$ cat src/rtl/protocore_pkg.sv
// Shared constants for the protocore fetch front end.
package protocore_pkg;

    localparam int unsigned ADDR_W      = 8;
    localparam int unsigned INSTR_W     = 16;
    localparam int unsigned FETCH_DEPTH = 2;
    localparam int unsigned OCC_W       = $clog2(FETCH_DEPTH + 1);
    localparam int unsigned STALL_W     = 16;

endpackage

$ cat src/rtl/fetch_fifo.sv
// Two-entry in-order instruction buffer; entry0 is always the head.
module fetch_fifo
    import protocore_pkg::*;
#(
    parameter int unsigned DATA_W = 24
) (
    input  logic              clk,
    input  logic              rst,
    input  logic              push,
    input  logic [DATA_W-1:0] push_data,
    input  logic              pop,
    input  logic              flush,
    output logic [OCC_W-1:0]  occupancy,
    output logic [DATA_W-1:0] head
);

    logic [DATA_W-1:0] entry0;
    logic [DATA_W-1:0] entry1;

    assign head = entry0;

    // Flush wins over push/pop; a push with a pop of the last entry lands in entry0.
    always_ff @(posedge clk or posedge rst) begin
        if (rst) begin
            occupancy <= '0;
            entry0    <= '0;
            entry1    <= '0;
        end else if (flush) begin
            occupancy <= '0;
        end else begin
            unique case ({push, pop})
                2'b10: begin
                    if (occupancy == OCC_W'(0)) entry0 <= push_data;
                    else                        entry1 <= push_data;
                    occupancy <= occupancy + OCC_W'(1);
                end
                2'b01: begin
                    entry0    <= entry1;
                    occupancy <= occupancy - OCC_W'(1);
                end
                2'b11: begin
                    if (occupancy == OCC_W'(1)) begin
                        entry0 <= push_data;
                    end else begin
                        entry0 <= entry1;
                        entry1 <= push_data;
                    end
                end
                default: ;
            endcase
        end
    end

endmodule

$ cat src/rtl/instr_fetch.sv
// Instruction fetch: issues one-cycle-latency memory reads into a 2-entry buffer.
// Optional stall counter output enabled by INSTR_FETCH_PERF_CNT_EN.
module instr_fetch #(
    parameter int unsigned ADDR_W  = protocore_pkg::ADDR_W,
    parameter int unsigned INSTR_W = protocore_pkg::INSTR_W
) (
    input  logic               clk,
    input  logic               rst,
    input  logic [ADDR_W-1:0]  pc_addr,
    output logic               pc_en,
    input  logic               flush,
    output logic               imem_rd,
    output logic [ADDR_W-1:0]  imem_addr,
    input  logic [INSTR_W-1:0] imem_data,
    output logic               out_valid,
    input  logic               out_ready,
    output logic [INSTR_W-1:0] out_instr,
    output logic [ADDR_W-1:0]  out_pc
`ifdef INSTR_FETCH_PERF_CNT_EN
    ,
    output logic [15:0]        stall_cnt
`endif
);

    import protocore_pkg::*;

    localparam int unsigned ENTRY_W = ADDR_W + INSTR_W;
    localparam int unsigned LVL_W   = OCC_W + 1;

    logic               inflight;
    logic [ADDR_W-1:0]  inflight_pc;
    logic [OCC_W-1:0]   occupancy;
    logic [LVL_W-1:0]   level;
    logic               pop;
    logic               issue;
    logic [ENTRY_W-1:0] head;

    assign out_valid = (occupancy != '0);
    assign pop       = out_valid & out_ready;

    // Buffered plus in-flight work after this cycle's pop must leave room for one more.
    assign level     = LVL_W'(occupancy) + LVL_W'(inflight) - LVL_W'(pop);
    assign issue     = !rst && !flush && (level < LVL_W'(FETCH_DEPTH));
    assign imem_rd   = issue;
    assign pc_en     = issue;
    assign imem_addr = pc_addr;

    always_ff @(posedge clk or posedge rst) begin
        if (rst) begin
            inflight    <= 1'b0;
            inflight_pc <= '0;
        end else begin
            inflight <= issue;
            if (issue) inflight_pc <= pc_addr;
        end
    end

    // A flush in the return cycle discards the data inside the buffer.
    fetch_fifo #(
        .DATA_W (ENTRY_W)
    ) u_fifo (
        .clk       (clk),
        .rst       (rst),
        .push      (inflight),
        .push_data ({inflight_pc, imem_data}),
        .pop       (pop),
        .flush     (flush),
        .occupancy (occupancy),
        .head      (head)
    );

    assign out_pc    = head[ENTRY_W-1:INSTR_W];
    assign out_instr = head[INSTR_W-1:0];

`ifdef INSTR_FETCH_PERF_CNT_EN
    always_ff @(posedge clk or posedge rst) begin
        if (rst) begin
            stall_cnt <= '0;
        end else if (out_valid && !out_ready && (stall_cnt != 16'hFFFF)) begin
            stall_cnt <= stall_cnt + 16'd1;
        end
    end
`endif

endmodule

$ cat config.mk
export PLATFORM = ihp-sg13g2
export DESIGN_NAME = instr_fetch
export DESIGN_NICKNAME = d
export VERILOG_FILES = /design/src/rtl/protocore_pkg.sv /design/src/rtl/fetch_fifo.sv /design/src/rtl/instr_fetch.sv
export SDC_FILE = /design/constraint.sdc
export NUM_CORES = 1
export LEC_CHECK = 0
export BUFFER_PORTS_ARGS = -buffer_cell sg13g2_buf_4
export CELL_PAD_IN_SITES_DETAIL_PLACEMENT = 0
export CELL_PAD_IN_SITES_GLOBAL_PLACEMENT = 1
export CORE_ASPECT_RATIO = 0.75
export CORE_MARGIN = 24
export CORE_UTILIZATION = 49
export CTS_CLUSTER_SIZE = 6
export DETAILED_ROUTE_END_ITERATION = 8
export PLACE_DENSITY = 0.87
export SLEW_MARGIN = 20
export SYNTH_ARGS = -nofsm -noshare
export SYNTH_HDL_FRONTEND = slang
export SYNTH_SLANG_ARGS = --single-unit
$ cat constraint.sdc
create_clock -name clk -period 3.2 [get_ports clk]
set_input_delay 0.64 -clock clk [delete_from_list [all_inputs] [get_ports clk]]
set_output_delay 0.64 -clock clk [all_outputs]
set_load 0.01 [all_outputs]
==> results of run 1 <==
-- flip-flops by register name, indices dropped and copies added, names as in the netlist --
signal,count
u_fifo.entry1,24
inflight_pc,8
u_fifo.occupancy,2
u_fifo.head,24
inflight,1
-- metal layers --
metal   wire, um  GRT usage (%)  share of wire [%]
Metal2      4092          12.18                 52
Metal3      3707          8.942                 47
Metal4        42              0               0.54
Metal5         0              0                  0
-- power by group through the flow --
| stage | clock network [uW] | registers (uW) | logic [uW] |
|---|---|---|---|
| after CTS | 594 | 1270 | 309 |
| after global placement | 0 | 1280 | 303 |
| after floorplan | 0 | 1280 | 147 |
| after detailed placement | 0 | 1280 | 308 |
| after global routing | 628 | 1280 | 327 |
| final | 586 | 1270 | 303 |
-- worst paths after layout --
| check | start | endpoint | slack (ps) | cells past startpoint |
|---|---|---|---|---|
| setup / recovery | out_ready | pc_en | 1420 | 6 |
| hold / removal | u_fifo.entry1[13] | u_fifo.entry1[13] | 320 | 1 |
| setup reg to reg | u_fifo.occupancy[0] | u_fifo.head[4] | 1700 | 6 |
| hold reg to reg | u_fifo.entry1[13] | u_fifo.entry1[13] | 320 | 1 |
| max in group asynchronous | rst | u_fifo.head[10] | 2090 | 4 |
| min in group asynchronous | rst | u_fifo.head[17] | 570 | 2 |
-- through the flow --
| step | setup WS (ps) | util [%] | instances | total power [uW] |
|---|---|---|---|---|
| after floorplan | 1317 | - | 180 | 1422 |
| after global placement | 1336 | 58.35 | 242 | 1580 |
| after detailed placement | 1335 | 58.35 | 242 | 1585 |
| after CTS | 1416 | 62.73 | 264 | 2173 |
| after global routing | 1341 | 62.73 | 264 | 2239 |
| final | 1423 | 62.73 | 264 | 2154 |
-- logic make-up (layout without fill, tap and decap cells) --
kind of cell    Yosys count  in the layout
xor+xnor                  1              1
compound gates            6              6
mux                      81             81
flops                    59             59
simple gates             11             11
buf+inv                  22            106
-- cell type report --
type	count	share of cell area, %
Multi-Input combinational cell	99	27.39
Clock buffer	17	6.522
Clock inverter	5	0.4529
Sequential cell	59	48.10
Inverter	3	0.2717
Timing Repair Buffer	81	17.27
-- critical path: cells and delay by family --
| family | cells | cell delay (ps) |
|---|---|---|
| buffers and inverters | 3 | 240 |
| AO/OA/AOI/OAI | 2 | 200 |
| AND/OR/NAND/NOR | 1 | 60 |
-- cells in the final DEF (no fill, tap or decap) --
master	synthesis	routed
mux2_1	77	77
buf_4	2	63
dfrbpq_1	59	59
buf_1	9	19
buf_8	3	16
inv_1	3	8
nor2b_1	4	4
mux2_2	4	4
a21oi_1	3	3
nor2_1	3	3
o21ai_1	3	3
nand2b_1	1	1
xor2_1	1	1
or2_1	1	1
and3_1	1	1
nor4_1	1	1
==> flow_summary.toml, run 1 <==
[outcome]
status = "finished, violations left"
failed_checks = "max-fanout violations"

[cts]
cts_max_path_buffers = 2
post-cts-setup-buffers = 0
numCtsBuffers = 17
clk_latency_ps = 320
cts_tree = "built"
cts_resized = 0
cts_root_buffer = "buf_4"
cts.reportedPaths.clkPinSlew_ps = 30
hold_buffers = 0
cts.sinks = 59
htree_levels = 4

[grt]
grt_pass1_wl_mm = 12.33
antenna_found_initial = 0
grt_pass1_vias = 1834
grt_util_all_layers_pct = 5.197
grt_max_degree = 17
gr-total-overflow = 0

[drt]
drc = 0
dr_total_vias = 1531
wl_per_cell_um = 29.70
avgViaCountPerCell = 5.799
first_pass_iters = 4
drt_iter0_markers = 66
drtAntennaViolNets = 0
wl_mm = 7.842

[setup_path]
cp_max_fo = 5
worstPathRequired_ps = 2560
cpMostUsedCell = "buf_4"
worstSetupPathType = "input port to output port"
worstPathArrival_ps = 1140
cpPeakStageDelay_ps = 110
end_kind = "output port"
slowest_stage = "a21oi_1"
path_cells = "buf_4 > nand2b_1 > a21oi_1 > o21ai_1 > inv_1 > buf_4"
start_kind = "input port"

[place]
placed_cell_area_sq_mm = 0.005590
place_congestion = 0.5332
io_buffers = 62
dp_hpwl_mm = 6.126

[yosys]
synth_most_common_cell = "mux2_1"
yosysUniqueCellTypes = 18
synth_top_area_share_pct = 58.89
synth_xor_xnor_area_share_pct = 0.2957
syn_avg_cell_area_sq_um = 27.27
synth_seq_cells = 59
synth_compound_area_share_pct = 1.109
ys_top_cells_by_area = "dfrbpq_1, mux2_1, buf_16, mux2_2, buf_8"
synthFlopType = "dfrbpq_1"
synth_nets = 208
synth.top_cells.by_count = "mux2_1, dfrbpq_1, buf_1"
syn_inst = 180
yosys_warnings = 1
synthSimpleGateAreaFrac_pct = 2.033
synth_area_sq_mm = 0.004908
yosysSeqAreaShare_pct = 58.89
synth_top_area_cell = "dfrbpq_1"
synth_comb_area_leader = "multiplexers"
synth_mux_area_share_pct = 30.09

[power_and_ir_drop]
p_leak_uw = 0.2748
power_density_mw_per_mm2 = 358.5
p_int_uw = 1792
ir_drop_mv = 4.556
clock_power_share_pct = 27.2
seq_power_share_pct = 58.8
swShare_pct = 16.80
combPwrFrac_pct = 14.0
p_switching_uw = 362.0

[final_layout]
fill_cells = 454
nets = 289
final_area_sq_mm = 0.006009
final-seq-area_sq_mm = 0.002890
multi_input_area_sq_mm = 0.001646
drive_gt1_share_pct = 31.44
synthToLayoutAreaGrowth_pct = 22.44
diodes = 0

[floorplan]
io_pins = 63
die_h_um = 134.7
die_width_um = 163.6
core_sq_mm = 0.009580
start_util_pct = 51.23
rows = 22
die_area_sq_mm = 0.02203
taps = 0

[flow_run]
maxCapViolations = 0

[timing]
setup_tns_ps = 0
drv_fanout = 1
skew_ps = 2.397
worstMarginPinSlew_ps = 262.9
drv_slew = 0
relSlewSlack_pct = 89.52
finalHoldViolCount = 0
hold-worst-slack_ps = 315.8
finalSetupViolations = 0
rsz0062_at_grt = "false"
fin_crit_ps = 1777
finalCritPeriodShare_pct = 55.53
fmax_mhz = 562.8

[worst_hold_path]
hold_class = "flip-flop to flip-flop"
No activity file was read; power rests on OpenSTA's default activity.
==> run 2, diff against run 1 <==
CORE_UTILIZATION = 46   (was 49)
PLACE_DENSITY = 0.82   (was 0.87)
clock period = 1.8 ns   (was 3.2 ns; I/O delays follow)
==> flow_summary.toml, run 2 (synthesis gave the netlist of run 1 again) <==
[drt]
dr_total_vias = 1542
first_pass_iters = 4
wl_per_cell_um = 29.43
wl_mm = 7.828
drc = 0
avgViaCountPerCell = 5.797
drt_iter0_markers = 66
drtAntennaViolNets = 0

[timing]
drv_slew = 0
finalCritPeriodShare_pct = 82.12
rsz0062_at_grt = "false"
fin_crit_ps = 1478
skew_ps = 4.928
relSlewSlack_pct = 79.45
finalSetupViolations = 0
setup_tns_ps = 0
drv_fanout = 1
finalHoldViolCount = 0
worstMarginPinSlew_ps = 515.3
fmax_mhz = 676.5

[place]
place_congestion = 0.5168
dp_hpwl_mm = 6.123
io_buffers = 62
placed_cell_area_sq_mm = 0.005608

[grt]
grt_pass1_vias = 1741
grt_use_metal2_pct = 11.67
gr-total-overflow = 0
grt_max_degree = 17
grt_util_all_layers_pct = 4.831
antenna_found_initial = 0
grt_use_metal4_pct = 0
top_usage_layer = "Metal2"
use_metal3_pct = 8.039
grt_pass1_wl_mm = 11.91

[cts]
numCtsBuffers = 17
cts_resized = 0
clk_latency_ps = 330
hold_buffers = 0
cts.reportedPaths.clkPinSlew_ps = 30
htree_levels = 4
post-cts-setup-buffers = 0
cts_tree = "built"
cts_max_path_buffers = 2
cts.sinks = 59
cts_root_buffer = "buf_4"

[setup_path]
start_kind = "flip-flop"
worstSetupPathType = "flip-flop to flip-flop"
slowest_stage = "o21ai_1"
crit_buf_inv = 1
worstPathArrival_ps = 1690
path_cells = "nor2b_1 > o21ai_1 > buf_1 > mux2_1 > mux2_1"
end_kind = "flip-flop"
cpPeakStageDelay_ps = 410
cp_max_fo = 8
worstPathRequired_ps = 2010
critical-path-top-delay-family = "compound AO/OA/AOI/OAI gates"
cpMostUsedCell = "mux2_1"

[floorplan]
die_area_sq_mm = 0.02299
rows = 23
die_h_um = 137.5
die_width_um = 167.3
io_pins = 63
start_util_pct = 47.42
taps = 0
core_sq_mm = 0.01035

[final_layout]
diodes = 0
drive_gt1_share_pct = 31.95
synthToLayoutAreaGrowth_pct = 22.81
fill_cells = 511
final_common_cell = "mux2_1"
nets = 291
final_area_sq_mm = 0.006027
layout_common_cells = "mux2_1, buf_4, dfrbpq_1, buf_1, buf_8"

[outcome]
status = "finished, violations left"
failed_checks = "max-fanout violations"

[power_and_ir_drop]
power_density_mw_per_mm2 = 635.1
p_leak_uw = 0.3223
ir_drop_mv = 7.752
power_uw = 3828

[flow_run]
maxCapViolations = 0

[worst_hold_path]
hold_class = "input port to flip-flop"
[run 2: cell count changes in the layout (fill, tap and decap cells not counted)]
cell	change
buf_2	+2
[run 2: area by class of cell]
class                      count  area (sq um)  area share (%)
inverter                       3         16.33          0.2709
timing repair buffer          83          1056           17.52
clock buffer                  17         391.9           6.502
sequential                    59          2890           47.95
clock inverter                 5         27.22          0.4515
multi-input combinational     99          1646           27.30
[run 2: per-stage QoR]
stage	utilization, %	hold slack (ps)	std cells	worst slack (ps)
floorplan	-	298.8	180	197.3
global placement	54.19	308.7	244	358.9
detailed placement	54.19	309.4	244	323.7
CTS	58.24	176.8	266	294.3
global route	58.24	174.5	266	202.8
finish	58.24	191.7	266	321.9
[run 2: report_power, final]
part | switching [uW] | internal, uW
registers | 104 | 2150
clock network | 367 | 676
logic | 169 | 367
total | 640 | 3190
[run 2: worst paths after layout]
path                             startpoint             endpoint  slack (ps)  cells past startpoint
setup / recovery                   inflight      u_fifo.head[14]         320                      5
hold / removal                        flush  u_fifo.occupancy[0]         190                      2
setup reg to reg                   inflight      u_fifo.head[14]         320                      5
hold reg to reg            u_fifo.entry1[2]     u_fifo.entry1[2]         320                      1
max in group asynchronous               rst       inflight_pc[6]        1000                      4
min in group asynchronous               rst  u_fifo.occupancy[0]         380                      2
[run 2: metal layers]
layer	wire (um)	share of wire [%]
Metal4	21	0.27
Metal5	0	0
Metal2	4214	54
Metal3	3592	46
==> run 3, diff against run 2 <==
CORE_UTILIZATION = 41   (was 46)
PLACE_DENSITY = 0.77   (was 0.82)
clock period = 1.2 ns   (was 1.8 ns; I/O delays follow)
==> flow_summary.toml, run 3 (synthesis gave the netlist of run 1 again) <==
[outcome]
status = "finished, violations left"
failed_checks = "max-fanout violations, negative setup slack"

[drt]
first_pass_iters = 3
dr_wl_metal4_um = 39
avgViaCountPerCell = 5.806
wl_mm = 8.786
drc = 0
wl_metal3_mm = 4.278
drt_iter0_markers = 89
drtAntennaViolNets = 0
wl_per_cell_um = 30.94
dr_total_vias = 1649
wl_metal2_mm = 4.468

[setup_path]
r2r_slack_ps = 0
end_kind = "output port"
r2r-start = "inflight"
reg2reg_depth = 7
start_kind = "flip-flop"
worstPathRequired_ps = 960
r2r-end = "u_fifo.head[13]"
cp_max_fo = 3
worstSetupPathType = "flip-flop to output port"
worstPathArrival_ps = 980

[grt]
gr-total-overflow = 0
grt_max_degree = 17
grt_pass1_wl_mm = 13.35
grt_util_all_layers_pct = 5.008
antenna_found_initial = 0
grt_pass1_vias = 1857

[worst_hold_path]
hold_path_startpoint = "flush"
holdPathEnd = "u_fifo.occupancy[0]"
min_path_cells = 2
hold_class = "input port to flip-flop"

[flow_run]
maxCapViolations = 0

[timing]
drv_fanout = 1
fin_ws_ps = -18.40
finalSetupViolations = 2
drv_slew = 0
fin_crit_ps = 1218
rsz0062_at_grt = "true"
worstMarginPinSlew_ps = 208.7
skew_ps = 4.159
fmax_mhz = 820.7
relSlewSlack_pct = 91.68
finalHoldViolCount = 0
finalCritPeriodShare_pct = 101.5

[floorplan]
rows = 24
die_h_um = 142.8
die_width_um = 174.3
start_util_pct = 42.85
core_sq_mm = 0.01145
die_area_sq_mm = 0.02489
taps = 0
io_pins = 63

[cts]
cts.sinks = 59
clk_latency_ps = 330
cts_max_path_buffers = 2
cts.reportedPaths.clkPinSlew_ps = 30
numCtsBuffers = 17
cts_root_buffer = "buf_4"
hold_buffers = 0
htree_levels = 4
cts_tree = "built"

[power_and_ir_drop]
seq_power_share_pct = 58.2
ir_drop_mv = 7.165
p_int_uw = 4810
p_leak_uw = 0.3777
power_density_mw_per_mm2 = 918.1
swShare_pct = 16.97
p_switching_uw = 983.2
combPwrFrac_pct = 14.5
clock_power_share_pct = 27.2

[place]
io_buffers = 62
dp.cells = 246
dp_hpwl_mm = 6.402
place_congestion = 0.5161
placed_cell_area_sq_mm = 0.005699

[final_layout]
final_area_sq_mm = 0.006310
drive_gt1_share_pct = 37.32
final_common_cell = "mux2_1"
layout_common_cells = "mux2_1, buf_4, dfrbpq_1, buf_1, buf_8"
diodes = 0
nets = 309
fin_cells = 284
synthToLayoutAreaGrowth_pct = 28.58
run 3: cell count changes in the layout (fill, tap and decap cells not counted), sizes merged:
cell	change
buf	+18
run 3: final cells by class:
cell class                 count  area [sq um]
clock buffer                  17         391.9
clock inverter                 5         27.22
fill                         590          5142
inverter                       3         19.96
multi-input combinational     99          1657
sequential                    59          2894
timing repair buffer         101          1321
run 3: critical path: stages (launching register included):
cell and delay [ps]:
dfrbpq_2 200, nand2b_1 80, a21oi_2 60, o21ai_1 150, inv_2 80, buf_4 90
run 3: worst max path at each step:
stage	start	end	slack, ps	cells after the start
after floorplan	inflight	pc_en	190	6
after detailed placement	out_ready	u_fifo.head[10]	3	6
after global placement	out_ready	u_fifo.head[3]	10	6
final	inflight	imem_rd	-20	5
after global routing	inflight	imem_rd	-110	5
after CTS	inflight	imem_rd	-20	5
run 3: power groups by stage:
stage / Clock [uW] / Combinational (uW) / Sequential [uW]
2_1_floorplan: 0 / 392 / 3400
3_3_place_gp: 0 / 825 / 3400
3_5_place_dp: 0 / 839 / 3400
4_1_cts: 1600 / 852 / 3380
5_1_grt: 1700 / 919 / 3420
6_report: 1580 / 843 / 3370
run 3: through the flow:
stage	utilization (%)	TNS [ps]	hold WS [ps]	total power, uW	worst slack (ps)
finish	55.10	-31.67	72.84	5793	-18.40
global route	55.10	-949.7	50.79	6033	-108.2
CTS	54.50	-29.27	56.96	5833	-17.10
detailed placement	49.76	0	309.7	4235	2.958
global placement	49.76	0	308.7	4227	11.77
floorplan	-	0	295.9	3788	191.5
run 3: what timing repair did:
action / CTS / global route
pin swaps: 2 / 2
setup endpoints to repair: 2 / 32
setup buffers: 14 / 4
gates resized for setup: 6 / 10
run 3: metal layers:
metal / vias to the layer above / track usage [%] / part of all wire [%]
Metal1: 885 / - / -
Metal2: 760 / 11.39 / 51
Metal4: 0 / 0.07398 / 0.44
Metal5: - / 0 / 0
Metal3: 4 / 8.870 / 49
